### config.mk
export PLATFORM = asap7
export DESIGN_NAME = blackjack_deal_controller
export DESIGN_NICKNAME = d
export VERILOG_FILES = /design/src/rtl/blackjack_deal_controller.sv
export SDC_FILE = /design/constraint.sdc
export NUM_CORES = 1
export LEC_CHECK = 0
export ABC_AREA = 1
export BUFFER_PORTS_ARGS = -buffer_cell BUFx4_ASAP7_75t_R
export CELL_PAD_IN_SITES_DETAIL_PLACEMENT = 1
export CELL_PAD_IN_SITES_GLOBAL_PLACEMENT = 1
export CORE_MARGIN = 1
export CORE_UTILIZATION = 35
export CORNER = TC
export DETAILED_ROUTE_END_ITERATION = 16
export PLACE_DENSITY_LB_ADDON = 0.1
export SLEW_MARGIN = 10
export SYNTH_ARGS = -nofsm -noshare
export SYNTH_HDL_FRONTEND = slang
export SYNTH_SLANG_ARGS = --single-unit
export TNS_END_PERCENT = 10
### constraint.sdc
# times in ps, capacitances in fF
create_clock -name clock_i -period 360 [get_ports clock_i]
set_clock_uncertainty 15 [all_clocks]
set_input_delay 72 -clock clock_i [delete_from_list [all_inputs] [get_ports clock_i]]
set_output_delay 72 -clock clock_i [all_outputs]
set_load 0.5 [all_outputs]
### src/rtl/blackjack_deal_controller.sv
// -----------------------------------------------------------------------------
// blackjack_deal_controller
//   Sequences one BlackJack round on top of a 1..10 random card source:
//   deals P,D,P,D, runs the player hit/stand turn, then the dealer draw rule,
//   and reports totals, card counts and the round result.
//
//   state | meaning
//   ------+--------------------------------------------------------------
//   IDLE  | after reset, waiting for start
//   DEAL_P1 | request first player card
//   DEAL_D1 | request first dealer card
//   DEAL_P2 | request second player card
//   DEAL_D2 | request second dealer card
//   PLAYER  | player hit/stand (auto-exit on 21 or bust)
//   DEALER  | dealer draws while effective < DEALER_STAND
//   DONE    | round finished, totals/result held
//
// Ports
//   clock_i          system clock
//   reset_i          synchronous active-high reset
//   start_i          begin round (IDLE/DONE only)
//   hit_i, stand_i   player controls (PLAYER only, ignored while card pending)
//   card_req_o       card request, held until a legal card is accepted
//   card_valid_i     card_in_i valid this cycle
//   card_in_i        card value 1..10 (1 = ace)
//   player_total_o   player effective total
//   dealer_total_o   dealer effective total
//   player_cards_o   player card count
//   dealer_cards_o   dealer card count
//   state_out_o      current state code
//   game_over_o      high in DONE
//   result_o         00 none, 01 player, 10 dealer, 11 push
// -----------------------------------------------------------------------------
module blackjack_deal_controller #(
    parameter int DEALER_STAND = 17,
    parameter int MAX_CARDS    = 5,
    parameter int BJ_LIMIT     = 21
) (
    input  logic       clock_i,
    input  logic       reset_i,
    input  logic       start_i,
    input  logic       hit_i,
    input  logic       stand_i,
    output logic       card_req_o,
    input  logic       card_valid_i,
    input  logic [4:0] card_in_i,
    output logic [4:0] player_total_o,
    output logic [4:0] dealer_total_o,
    output logic [2:0] player_cards_o,
    output logic [2:0] dealer_cards_o,
    output logic [2:0] state_out_o,
    output logic       game_over_o,
    output logic [1:0] result_o
);

    typedef enum logic [2:0] {
        S_IDLE    = 3'd0,
        S_DEAL_P1 = 3'd1,
        S_DEAL_D1 = 3'd2,
        S_DEAL_P2 = 3'd3,
        S_DEAL_D2 = 3'd4,
        S_PLAYER  = 3'd5,
        S_DEALER  = 3'd6,
        S_DONE    = 3'd7
    } state_t;

    localparam logic [4:0] STAND_5 = 5'(DEALER_STAND);
    localparam logic [4:0] LIMIT_5 = 5'(BJ_LIMIT);
    localparam logic [2:0] MAXC_3  = 3'(MAX_CARDS);

    state_t     state_q, state_d;
    logic [4:0] p_hard_q, p_hard_d, d_hard_q, d_hard_d;
    logic       p_ace_q, p_ace_d, d_ace_q, d_ace_d;
    logic [2:0] p_cnt_q, p_cnt_d, d_cnt_q, d_cnt_d;
    logic [1:0] result_q, result_d;
    // Pending draw during PLAYER/DEALER; deal states request unconditionally.
    logic       req_q, req_d;

    logic [4:0] p_eff, d_eff;
    logic       in_deal, card_legal, accept, to_player;

    // An ace counts 11 only when that keeps the hand at or below 21.
    function automatic logic [4:0] effective(input logic [4:0] hard, input logic ace);
        return (ace && hard <= 5'd11) ? hard + 5'd10 : hard;
    endfunction

    always_ff @(posedge clock_i) begin
        if (reset_i) begin
            state_q  <= S_IDLE;
            p_hard_q <= '0;
            d_hard_q <= '0;
            p_ace_q  <= 1'b0;
            d_ace_q  <= 1'b0;
            p_cnt_q  <= '0;
            d_cnt_q  <= '0;
            result_q <= 2'b00;
            req_q    <= 1'b0;
        end else begin
            state_q  <= state_d;
            p_hard_q <= p_hard_d;
            d_hard_q <= d_hard_d;
            p_ace_q  <= p_ace_d;
            d_ace_q  <= d_ace_d;
            p_cnt_q  <= p_cnt_d;
            d_cnt_q  <= d_cnt_d;
            result_q <= result_d;
            req_q    <= req_d;
        end
    end

    always_comb begin
        state_d  = state_q;
        p_hard_d = p_hard_q;
        d_hard_d = d_hard_q;
        p_ace_d  = p_ace_q;
        d_ace_d  = d_ace_q;
        p_cnt_d  = p_cnt_q;
        d_cnt_d  = d_cnt_q;
        result_d = result_q;
        req_d    = req_q;

        p_eff      = effective(p_hard_q, p_ace_q);
        d_eff      = effective(d_hard_q, d_ace_q);
        in_deal    = (state_q == S_DEAL_P1) || (state_q == S_DEAL_D1) ||
                     (state_q == S_DEAL_P2) || (state_q == S_DEAL_D2);
        card_req_o = in_deal || req_q;
        card_legal = card_valid_i && (card_in_i >= 5'd1) && (card_in_i <= 5'd10);
        accept     = card_req_o && card_legal;
        to_player  = (state_q == S_DEAL_P1) || (state_q == S_DEAL_P2) ||
                     (state_q == S_PLAYER);

        if (accept) begin
            req_d = 1'b0;
            if (to_player) begin
                p_hard_d = p_hard_q + card_in_i;
                p_ace_d  = p_ace_q | (card_in_i == 5'd1);
                p_cnt_d  = p_cnt_q + 3'd1;
            end else begin
                d_hard_d = d_hard_q + card_in_i;
                d_ace_d  = d_ace_q | (card_in_i == 5'd1);
                d_cnt_d  = d_cnt_q + 3'd1;
            end
        end

        unique case (state_q)
            S_IDLE, S_DONE: begin
                if (start_i) begin
                    p_hard_d = '0;
                    d_hard_d = '0;
                    p_ace_d  = 1'b0;
                    d_ace_d  = 1'b0;
                    p_cnt_d  = '0;
                    d_cnt_d  = '0;
                    result_d = 2'b00;
                    req_d    = 1'b0;
                    state_d  = S_DEAL_P1;
                end
            end
            S_DEAL_P1: if (accept) state_d = S_DEAL_D1;
            S_DEAL_D1: if (accept) state_d = S_DEAL_P2;
            S_DEAL_P2: if (accept) state_d = S_DEAL_D2;
            S_DEAL_D2: if (accept) state_d = S_PLAYER;
            S_PLAYER: begin
                // Hand is re-evaluated the cycle after each accepted card.
                if (!req_q) begin
                    if (p_hard_q > LIMIT_5) begin
                        state_d  = S_DONE;
                        result_d = 2'b10;
                    end else if (p_eff == LIMIT_5) begin
                        state_d = S_DEALER;
                    end else if (stand_i) begin
                        state_d = S_DEALER;
                    end else if (hit_i && (p_cnt_q < MAXC_3)) begin
                        req_d = 1'b1;
                    end
                end
            end
            S_DEALER: begin
                if (!req_q) begin
                    if ((d_eff < STAND_5) && (d_cnt_q < MAXC_3)) begin
                        req_d = 1'b1;
                    end else begin
                        state_d = S_DONE;
                        if (d_hard_q > LIMIT_5)  result_d = 2'b01;
                        else if (p_eff > d_eff)  result_d = 2'b01;
                        else if (d_eff > p_eff)  result_d = 2'b10;
                        else                     result_d = 2'b11;
                    end
                end
            end
            default: state_d = S_IDLE;
        endcase

        player_total_o = p_eff;
        dealer_total_o = d_eff;
        player_cards_o = p_cnt_q;
        dealer_cards_o = d_cnt_q;
        state_out_o    = state_q;
        game_over_o    = (state_q == S_DONE);
        result_o       = result_q;
    end

endmodule
Word level (Yosys, flattened, before mapping)

Index checks and enable logic that the tools add are counted.

Input port bits: 11
Register bits after elaboration: 24
Logic and storage cells: 122
Output and inout port bits: 23

Multiplexer cells: 57
Eq/ne operators: 19
$lt $le $gt $ge: 11
Add/subtract/negate cells: 6
Bitwise operators: 2
Reduce and logical (&&, ||, !) cells: 18

Operators by type and width:

| cell                | number |
|---|---|
| $mux 3              | 19 |
| $mux 5              | 10 |
| $pmux 3 s7          | 1 |
| $mux 1              | 18 |
| $ne 2x2->1 const B  | 8 |
| $le 5x4->1 const B  | 3 |
| $mux 2              | 7 |
| $eq 3x3->1 const B  | 4 |
| $add 5x4->5 const B | 2 |
| $add 5x5->5         | 2 |
| $gt 5x5->1          | 2 |
| $gt 5x5->1 const B  | 2 |
| $reduce_and 9->1    | 1 |
| $logic_and 1x1->1   | 7 |
| $add 3x1->3 const B | 2 |
| $eq 3x2->1 const B  | 2 |
| $logic_or 1x1->1    | 6 |
| $lt 3x3->1 const B  | 2 |
| $pmux 2 s3          | 1 |
| $reduce_and 6->1    | 1 |
| $eq 5x1->1 const B  | 1 |
| $eq 5x5->1 const B  | 1 |
| $ge 5x1->1 const B  | 1 |
| $lt 5x5->1 const B  | 1 |
| other kinds (8)     | 9 |

Logic depth before layout (Yosys ltp)

Gate-level depths: netlist of the first run.

Depth in word-level cells: 13
Mapped depth: 12
Depth with buffers taken out: 12

Worst setup path before layout of the first run

OpenSTA, ideal clock, no wires.

Kind: reg-to-reg
Start point: register d_hard_q[3]
End point: register result_q[0], in the netlist result_o[0]
Period minus slack after synthesis: 314.0 ps
Path buffers: 0
Arrival: 278.1 ps
Path slack: 46.0 ps
Stages on the path, launching flop included: 10
Path through: DFFHQNx1 -> NOR2x1 -> NOR2x2 -> AOI21x1 -> XNOR2x2 -> NAND3x1 -> OAI21x1 -> NAND2x1 -> OAI21x1 -> AOI21x1

Longest elaborated chain between the ends: 10
Elaborated cells between the ends (all ways): 17
Those cells by class: add/sub: 1; order compare: 5; eq/ne: 1; mux: 7; reduce/logical: 3

Ends and longest elaborated chain:

| what                   | RTL line | text |
|---|---|---|
| start, declared        | 72       | `logic [4:0] p_hard_q, p_hard_d, d_hard_q, d_hard_d;` |
| start signal, assigned | 101      | `d_hard_q <= d_hard_d;` |
| $le 5x4->1             | 84       | `return (ace && hard <= 5'd11) ? hard + 5'd10 : hard;` |
| $logic_and 1x1->1      | 84       |  |
| $mux 5                 | 84       |  |
| $gt 5x5->1             | 186      | `else if (d_eff > p_eff) result_d = 2'b10;` |
| $mux 1                 | 186      |  |
| $mux 2                 | 185      | `else if (p_eff > d_eff) result_d = 2'b01;` |
| $mux 2                 | 184      | `if (d_hard_q > LIMIT_5) result_d = 2'b01;` |
| $mux 2                 | 180      | `if ((d_eff < STAND_5) && (d_cnt_q < MAXC_3)) begin` |
| $mux 2                 | 179      | `if (!req_q) begin` |
| $pmux 2 s3             | 145      | `unique case (state_q)` |
| end signal, assigned   | 106      | `result_q <= result_d;` |
| end, declared          | 75       | `logic [1:0] result_q, result_d;` |

Parallel ways exist; a longest one is shown, timed or not. The select of a mux whose other input is x is not followed.
A chain may end at the register's enable or synchronous reset.

Final worst setup path of the first run

Start point: register state_q[0], in the netlist state_out_o[0]
End point: output port card_req_o

Longest elaborated chain between the ends: 5
Elaborated cells between the ends (all ways): 8
Those cells by class: eq/ne: 4; reduce/logical: 4

Ends and longest elaborated chain:

| what                                            | RTL line | text |
|---|---|---|
| start, declared                                 | 71       | `state_t state_q, state_d;` |
| start signal, assigned                          | 99       | `state_q <= state_d;` |
| $eq 3x1->1 / $eq 3x2->1 (equally long branches) | 124      | `in_deal = (state_q == S_DEAL_P1) \|\| (state_q == S_DEAL_D1) \|\|` |
| $logic_or 1x1->1 (2 in a row)                   | 124      |  |
| $logic_or 1x1->1 (*)                            | 125      | `(state_q == S_DEAL_P2) \|\| (state_q == S_DEAL_D2);` |
| $logic_or 1x1->1 (*)                            | 126      | `card_req_o = in_deal \|\| req_q;` |
| end, declared                                   | 44       | `output logic card_req_o,` |

Mark *: on every way between the ends. The rest lies on a longest branch, timed or not.

==> impl_metrics.py, run 1 <==
metrics = {
    "outcome": {
        "status": "complete, no violations",
    },
    "timing": {
        "hold_viol_final": 0,
        "max_slew_margin": 0.755,
        "rsz0062_at_grt": "true",
        "setup_viol": 0,
        "min_period_ps": 357,
        "slew_violations": 0,
        "whs_ps": 15.7,
        "fin_crit_sh": 0.991,
        "worst_pin_slew_ps": 78.3,
        "fmax_mhz": 2800,
    },
    "synthesis": {
        "synth_area_leaders": "DFFHQNx1, AOI21x1, OAI21x1",
        "synth_ff_type": "DFFHQNx1",
        "synth_area_leader_cell": "DFFHQNx1",
        "synth_cells": 257,
        "synth_top_cell_area_share": 0.230,
        "syn_area_per_cell_um2": 0.118,
        "synth_nets": 274,
        "synthesis.area_um2": 30.4,
        "async_flop_share": 0,
        "netlist-cell-type-count": 35,
        "ys_ff_latch": 24,
        "ys_seq_area_frac": 0.230,
        "yosysWarnings": 1,
    },
    "placed_design": {
        "place_area_um2": 35.4,
        "hpwl_um": 474,
        "gp_congestion": 0.508,
        "port_buffers": 33,
    },
    "finish": {
        "synthToLayoutAreaGrowth_pct": 21.0,
        "drive_gt1_frac": 0.405,
        "final_area_um2": 36.8,
        "final_nets": 317,
        "diodes": 0,
        "n_fill_cell": 594,
        "multiInputGateArea_um2": 20.1,
        "seq_area_um2": 7.06,
    },
    "run": {
        "max_cap_viol_count": 0,
    },
    "floorplanning": {
        "fp.dieW_um": 11.3,
        "fp.dieH_um": 11.3,
        "core-area_um2": 85.3,
        "start_util": 0.356,
        "dieArea_um2": 128,
        "rows": 34,
        "io_pins": 34,
    },
    "global_route": {
        "grt_pass1_wl_um": 929,
        "overflow": 0,
        "grt_max_degree": 15,
        "grt_pass1_vias": 2045,
        "gr-usage-all-layers": 0.0566,
    },
    "clock_tree": {
        "cts_hold_buf": 0,
        "cts_max_level": 1,
        "cts_tree": "built",
        "cts_buffer_depth": 2,
        "clk_latency_ps": 53,
        "clk_pin_slew_ps": 49,
        "numCtsBuffers": 3,
        "cts_root_buffer": "BUFx2",
        "cts.sinks": 24,
    },
    "critical_path": {
        "cp-end-kind": "output port",
        "cp.arrival_ps": 270,
        "startpoint_type": "register",
        "crit_type": "reg2out",
        "path_max_fanout": 5,
        "crit_required_ps": 273,
    },
    "drt": {
        "routed_via_density": 5.63,
        "drt_iter0_markers": 27,
        "m2_length_um": 245,
        "top_layer_used": "M5",
        "avgRoutedWirePerCell_um": 1.51,
        "first_pass_iters": 2,
        "wl_um": 556,
        "drc": 0,
        "wl_m4_um": 34,
        "vias": 2066,
        "antenna_left": 0,
        "wl_m3_um": 259,
    },
    "power_and_ir_drop": {
        "swShare": 0.418,
        "p_comb_frac": 0.586,
        "pwr-share-seq": 0.298,
        "p_sw_uw": 143,
        "p_leak_uw": 0.0369,
        "internal_power_uw": 199,
        "pwr_density_cell_mw_per_mm2": 9320,
        "pwr-share-clk": 0.116,
        "ir_drop_v": 0.00252,
    },
    "hold_path": {
        "hold_path.class": "in2reg",
    },
}
==> power by group through the flow <==
| stage | logic [µW] | registers, µW | clock network, µW |
|---|---|---|---|
| after global placement | 175 | 106 | 0 |
| after global routing | 212 | 103 | 42.9 |
| final | 201 | 102 | 39.8 |
| after CTS | 188 | 102 | 40.7 |
| after detailed placement | 176 | 106 | 0 |
| after floorplan | 144 | 104 | 0 |
==> stage by stage <==
stage           util  instances  power [µW]  setup TNS (ps)  setup slack [ps]
3_5_place_dp   0.415        354         282               0              6.52
3_3_place_gp   0.415        354         281               0              9.66
6_report       0.431        367         343               0              3.09
5_1_grt        0.431        367         357           -21.6             -6.46
2_1_floorplan      -        257         247               0              46.0
4_1_cts        0.424        362         330           -5.87             -5.87
==> Yosys cell counts (5+ instances only) <==
| cell type | number |
|---|---|
| NAND2x1 | 23 |
| OAI21x1 | 20 |
| NOR2x2 | 8 |
| AND2x2 | 13 |
| NAND3x1 | 8 |
| INVx1 | 43 |
| AO21x1 | 11 |
| NOR2x1 | 18 |
| BUFx2 | 5 |
| AOI21x1 | 23 |
| OA21x2 | 8 |
| INVx2 | 7 |
| FAx1 | 6 |
| DFFHQNx1 | 24 |
==> area by class of cell <==
| class | count | share of cell area |
|---|---|---|
| multi-input combinational | 171 | 0.548 |
| inverter | 53 | 0.0690 |
| timing repair buffer | 47 | 0.128 |
| sequential | 24 | 0.192 |
| clock buffer | 4 | 0.00912 |
| tap | 68 | 0.0539 |
==> path summary, 6_finish.rpt <==
| path | slack, ps | cells after the start | end | start |
|---|---|---|---|---|
| worst max register to register | 11 | 10 | d_hard_q[1] | state_out_o[0] |
| worst min-delay path | 16 | 2 | state_out_o[1] | reset_i |
| worst min register to register | 49 | 2 | dealer_cards_o[0] | dealer_cards_o[0] |
| worst max-delay path | 3 | 7 | card_req_o | state_out_o[0] |
==> kinds of logic (layout without fill, tap and decap cells) <==
logic type / after synthesis / after routing / share of synthesized area
adders and majority gates: 7 / 7 / 0.0446
buffers and inverters: 62 / 104 / 0.110
and+or+nand+nor: 89 / 89 / 0.332
DFF: 24 / 24 / 0.230
AOI/OAI and AO/OA: 69 / 69 / 0.251
xor gates and xnor gates: 6 / 6 / 0.0317
==> state kept, by name, indices dropped and copies added (netlist names) <==
name and count:
p_ace_q 1, player_cards_o 3, d_ace_q 1, result_o 2, dealer_cards_o 3, state_out_o 3
p_hard_q 5, d_hard_q 5, req_q 1
==> layout by cell type, fill, tap and decap left out, types with 11 or more instances in the layout <==
cell and count:
DFFHQNx1 20, NAND2x1 22, BUFx4 32, NOR2x1 17
OAI21x1 20, AND2x2 13, BUFx3 13, AO21x1 11
INVx1 42, AOI21x1 23
==> worst max-delay path, cell delays in order, from the launching register on <==
cell      delay [ps]
DFFHQNx2          84
XOR2x2            46
INVx1             10
OA21x2            21
NOR2x2            17
NOR2x2            13
INVx2             10
BUFx6f            15
==> routing by layer <==
metal  GRT usage  vias to the layer above
M1             -                      876
M2         0.134                     1117
M3         0.109                       55
M4        0.0167                       18
M5        0.0160                        0
M6             0                        0
M7             0                        -
==> repair_timing <==
action,CTS,global route
gates resized for setup,2,7
setup buffers,4,5
pin swaps,1,2
setup endpoints to repair,2,10
Note: power is estimated with default switching activity, not from simulation.
==> run 2: changes to the inputs <==
GPL_ROUTABILITY_DRIVEN = 0   (was default)
clock period = 380 ps   (was 360 ps; I/O delays follow)
==> run 2 against run 1 <==
Count of clock-buffer cells in the layout unchanged. Power down 9.2%. Sequential share of layout area grew 0.45 points. Die area is the same. Wire length fell by 1.8%. Critical endpoint is now dealer_total_o[1]. Largest power group unchanged.
==> impl_metrics.py, run 2 (same netlist as run 1, synthesis figures left out) <==
metrics = {
    "outcome": {
        "status": "complete, no violations",
    },
    "power_and_ir_drop": {
        "pwr-share-seq": 0.311,
        "ir_drop_v": 0.00205,
        "p_comb_frac": 0.571,
        "internal_power_uw": 180,
        "swShare": 0.422,
        "p_leak_uw": 0.0353,
        "p_sw_uw": 131,
        "pwr-share-clk": 0.119,
        "power_uw": 311,
        "pwr_density_cell_mw_per_mm2": 8650,
    },
    "drt": {
        "avgRoutedWirePerCell_um": 1.52,
        "first_pass_iters": 2,
        "vias": 2042,
        "drc": 0,
        "drt_iter0_markers": 22,
        "routed_via_density": 5.67,
        "wl_um": 546,
        "antenna_left": 0,
    },
    "clock_tree": {
        "cts_max_level": 1,
        "clk_pin_slew_ps": 44,
        "cts.sinks": 24,
        "cts_hold_buf": 0,
        "numCtsBuffers": 3,
        "cts_buffer_depth": 2,
        "cts_root_buffer": "BUFx2",
        "clk_latency_ps": 51,
        "cts_tree": "built",
    },
    "global_route": {
        "gr-usage-all-layers": 0.0583,
        "grt_max_degree": 14,
        "overflow": 0,
        "grt_pass1_vias": 2075,
        "grt_pass1_wl_um": 955,
    },
    "floorplanning": {
        "rows": 34,
        "core-area_um2": 85.3,
        "start_util": 0.356,
        "fp.dieW_um": 11.3,
        "io_pins": 34,
        "dieArea_um2": 128,
        "fp.dieH_um": 11.3,
    },
    "placed_design": {
        "port_buffers": 33,
        "hpwl_um": 475,
    },
    "critical_path": {
        "crit_type": "reg2out",
        "critPathBufInv": 2,
        "cpPeakStageDelay_ps": 82,
        "startpoint_type": "register",
        "cp.arrival_ps": 276,
        "cp_cell_sequence": "NAND2x1 > NOR2x2 > XOR2x2 > INVx1 > BUFx4",
        "cp-end-kind": "output port",
        "slowest_stage": "DFFHQNx2",
        "path_max_fanout": 4,
        "crit_required_ps": 289,
        "crit_family": "flip-flops",
    },
    "timing": {
        "fin_crit_sh": 0.966,
        "max_slew_margin": 0.673,
        "rsz0062_at_grt": "false",
        "hold_viol_final": 0,
        "setup_viol": 0,
        "fmax_mhz": 2720,
        "whs_ps": 23.1,
        "slew_violations": 0,
        "worst_pin_slew_ps": 105,
        "min_period_ps": 367,
        "setup-tns-final_ps": 0,
    },
    "hold_path": {
        "hold_path.class": "in2reg",
    },
    "finish": {
        "synthToLayoutAreaGrowth_pct": 18.4,
        "drive_gt1_frac": 0.384,
        "final_nets": 310,
        "diodes": 0,
        "reg.largest.list": "d_hard_q: 5 flops, p_hard_q: 5 flops",
        "final_cell_mix": "INVx1, BUFx4, NAND2x1, AOI21x1, OAI21x1",
        "final_common_cell": "INVx1",
    },
    "run": {
        "max_cap_viol_count": 0,
    },
}
[run 2: changes by cell type in the layout (fill, tap and decap cells not counted)]
cell	previous run	this run
BUFx3	13	6
BUFx4	32	33
BUFx6f	2	1
DFFHQNx1	20	19
DFFHQNx2	4	5
INVx1	42	43
INVx2	8	7
NAND2x1	22	23
NAND2x2	5	4
NOR2x1	17	18
NOR2x2	9	8
[run 2: timing repair]
item                                   4_1_cts  5_1_grt
setup endpoints to repair                    1        2
pin swaps                                    1        0
setup buffers                                4        0
endpoints found under the hold margin        0        0
gates resized for setup                      2        3
[run 2: final cells by class]
| class | count | area [µm²] |
|---|---|---|
| fillers | 564 | 49.3 |
| multi-input cells | 171 | 20.0 |
| well taps | 68 | 1.98 |
| clock buffers | 4 | 0.335 |
| repair buffers | 40 | 4.04 |
| inverters | 53 | 2.52 |
| flip-flops and latches | 24 | 7.07 |
[run 2: worst reg2reg max path, stage delays in order, from the launching register on]
cell	delay, ps
DFFHQNx2	80
XOR2x2	46
INVx1	9
OA21x2	23
NOR2x2	18
NOR2x2	13
BUFx3	26
NOR3x2	38
INVx4	21
AO21x1	27
AOI21x1	13
[run 2: final timing paths]
kind / startpoint / end / slack (ps) / cells past startpoint
worst max-delay path: d_hard_q[4] / dealer_total_o[1] / 13 / 5
worst min-delay path: reset_i / state_out_o[2] / 23 / 2
worst max register to register: state_out_o[1] / d_hard_q[1] / 36 / 10
worst min register to register: result_o[1] / result_o[1] / 49 / 3
[run 2: through the flow]
stage / area, µm² / worst slack [ps] / util / instances
2_1_floorplan: 30.4 / 65.5 / - / 257
3_3_place_gp: 35.2 / 24.9 / 0.412 / 352
3_5_place_dp: 35.2 / 22.5 / 0.412 / 352
4_1_cts: 35.9 / 4.57 / 0.422 / 360
5_1_grt: 36.0 / 0.215 / 0.422 / 360
6_report: 36.0 / 12.8 / 0.422 / 360
[run 2: metal layers]
metal / vias to the layer above / GRT usage / wire, µm
M3: 62 / 0.110 / 254
M1: 860 / - / -
M2: 1101 / 0.141 / 241
M4: 19 / 0.0154 / 33
M5: 0 / 0.0177 / 16
M7: - / 0 / 0
M6: 0 / 0 / 0
[run 2: power by group through the flow]
stage	combinational, µW	sequential [µW]	clock, µW
2_1_floorplan	136	98.1	0
3_3_place_gp	166	101	0
3_5_place_dp	166	101	0
4_1_cts	180	96.5	38.6
5_1_grt	189	97.4	40.1
6_report	178	96.6	37.0
==> run 3: changes to the inputs <==
RECOVER_POWER = 50   (was default)
==> run 3 against run 2 <==
Final area shrank 0.49%. Wire length fell by 0.18%. Global-route usage stayed put. Combinational power hardly changed. Utilization fell by 0.21 points. Via count is 0.44% lower. Flip-flop and latch count did not move. Die area unchanged. Critical endpoint unchanged.
==> impl_metrics.py, run 3 (same netlist as run 1, synthesis figures left out) <==
metrics = {
    "clock_tree": {
        "clk_pin_slew_ps": 45,
        "cts_root_buffer": "BUFx2",
        "cts.sinks": 24,
        "cts_buffer_depth": 2,
        "numCtsBuffers": 3,
        "cts_hold_buf": 0,
        "cts_tree": "built",
        "cts_max_level": 1,
        "clk_latency_ps": 52,
    },
    "critical_path": {
        "cp-end-kind": "output port",
        "startpoint": "d_hard_q[4]",
        "cp.arrival_ps": 276,
        "startpoint_type": "register",
        "crit_required_ps": 289,
        "path_max_fanout": 4,
        "r2r-end": "player_cards_o[0]",
        "r2r_cells": 11,
        "crit_type": "reg2out",
        "crit_end": "dealer_total_o[1]",
        "rrSetupSlack_ps": 15,
        "r2r_start": "state_out_o[0]",
    },
    "placed_design": {
        "dp.cells": 352,
        "hpwl_um": 475,
        "port_buffers": 33,
    },
    "power_and_ir_drop": {
        "pwr_density_cell_mw_per_mm2": 8610,
        "p_sw_uw": 129,
        "pwr-share-clk": 0.120,
        "p_comb_frac": 0.567,
        "internal_power_uw": 179,
        "ir_drop_v": 0.00202,
        "pwr-share-seq": 0.312,
        "swShare": 0.418,
        "p_leak_uw": 0.0351,
    },
    "hold_path": {
        "hold_path.class": "in2reg",
        "hp-start": "reset_i",
        "hold_depth": 2,
    },
    "finish": {
        "synthToLayoutAreaGrowth_pct": 17.8,
        "drive_gt1_frac": 0.377,
        "final_cell_count_no_fill": 360,
        "final_common_cell": "INVx1",
        "final_cell_mix": "INVx1, BUFx4, NAND2x1, AOI21x1, OAI21x1",
        "utilization": 0.420,
        "reg.largest.list": "d_hard_q: 5 flops, p_hard_q: 5 flops",
        "final_nets": 310,
        "diodes": 0,
    },
    "timing": {
        "rsz0062_at_grt": "false",
        "min_period_ps": 367,
        "setup-tns-final_ps": 0,
        "slew_violations": 0,
        "setup_viol": 0,
        "max_slew_margin": 0.633,
        "fmax_mhz": 2720,
        "worst_pin_slew_ps": 118,
        "hold_viol_final": 0,
        "fin_crit_sh": 0.967,
    },
    "floorplanning": {
        "dieArea_um2": 128,
        "fp.dieW_um": 11.3,
        "fp.dieH_um": 11.3,
        "start_util": 0.356,
        "core-area_um2": 85.3,
        "io_pins": 34,
        "rows": 34,
    },
    "drt": {
        "wl_um": 545,
        "m2_length_um": 242,
        "vias": 2033,
        "wl_m4_um": 33,
        "avgRoutedWirePerCell_um": 1.51,
        "routed_via_density": 5.65,
        "drc": 0,
        "antenna_left": 0,
        "first_pass_iters": 2,
        "drt_iter0_markers": 19,
        "wl_m3_um": 253,
    },
    "global_route": {
        "overflow": 0,
        "grt_pass1_wl_um": 955,
        "grt_max_degree": 14,
        "gr-usage-all-layers": 0.0583,
        "grt_pass1_vias": 2075,
    },
    "outcome": {
        "status": "complete, no violations",
    },
    "run": {
        "max_cap_viol_count": 0,
    },
}
-- run 3: metrics by stage --
| stage | instance area [µm²] | hold WS (ps) | setup WS (ps) | power, µW |
|---|---|---|---|---|
| after floorplan | 30.4 | 46.9 | 65.5 | 234 |
| after global placement | 35.2 | 50.2 | 24.9 | 266 |
| after detailed placement | 35.2 | 51.2 | 22.5 | 267 |
| after CTS | 35.9 | 21.1 | 4.57 | 315 |
| after global routing | 35.8 | 20.7 | 0.215 | 323 |
| final | 35.8 | 22.8 | 12.6 | 308 |
-- run 3: critical path, stage by stage, from the launching register on --
cell	delay, ps
DFFHQNx2	82
NAND2x1	39
NOR2x2	23
XOR2x2	45
INVx1	10
BUFx4	25
-- run 3: how the worst min path moves through the flow --
stage / endpoint / slack, ps
CTS: state_out_o[2] / 21
global placement: dealer_cards_o[0] / 50
detailed placement: dealer_cards_o[1] / 51
finish: state_out_o[2] / 23
floorplan: d_hard_q[0] / 47
global route: state_out_o[1] / 21
-- run 3: area by class of cell --
| cell class | count | area (µm²) |
|---|---|---|
| clock buffer | 4 | 0.335 |
| fill | 569 | 49.5 |
| inverter | 53 | 2.51 |
| multi-input combinational | 171 | 19.9 |
| sequential | 24 | 7.07 |
| tap | 68 | 1.98 |
| timing repair buffer | 40 | 4.01 |
-- run 3: repair_timing --
action                                  CTS  global route
pin swaps                                 1             0
setup buffers                             4             0
resized for setup                         2             3
endpoints found under the setup margin    1             2
-- run 3: layer usage --
metal,vias to the layer above,GRT usage,part of all wire
M1,861,-,-
M2,1095,0.141,0.44
M3,58,0.110,0.46
M4,19,0.0154,0.061
M5,0,0.0177,0.029
M6,0,0,0
M7,-,0,0
-- run 3: power by group through the flow --
stage	registers [µW]	logic, µW	clock network (µW)
6_report	96.3	175	37.1
5_1_grt	97.1	186	40.1
4_1_cts	96.5	180	38.6
3_5_place_dp	101	166	0
3_3_place_gp	101	166	0
2_1_floorplan	98.1	136	0
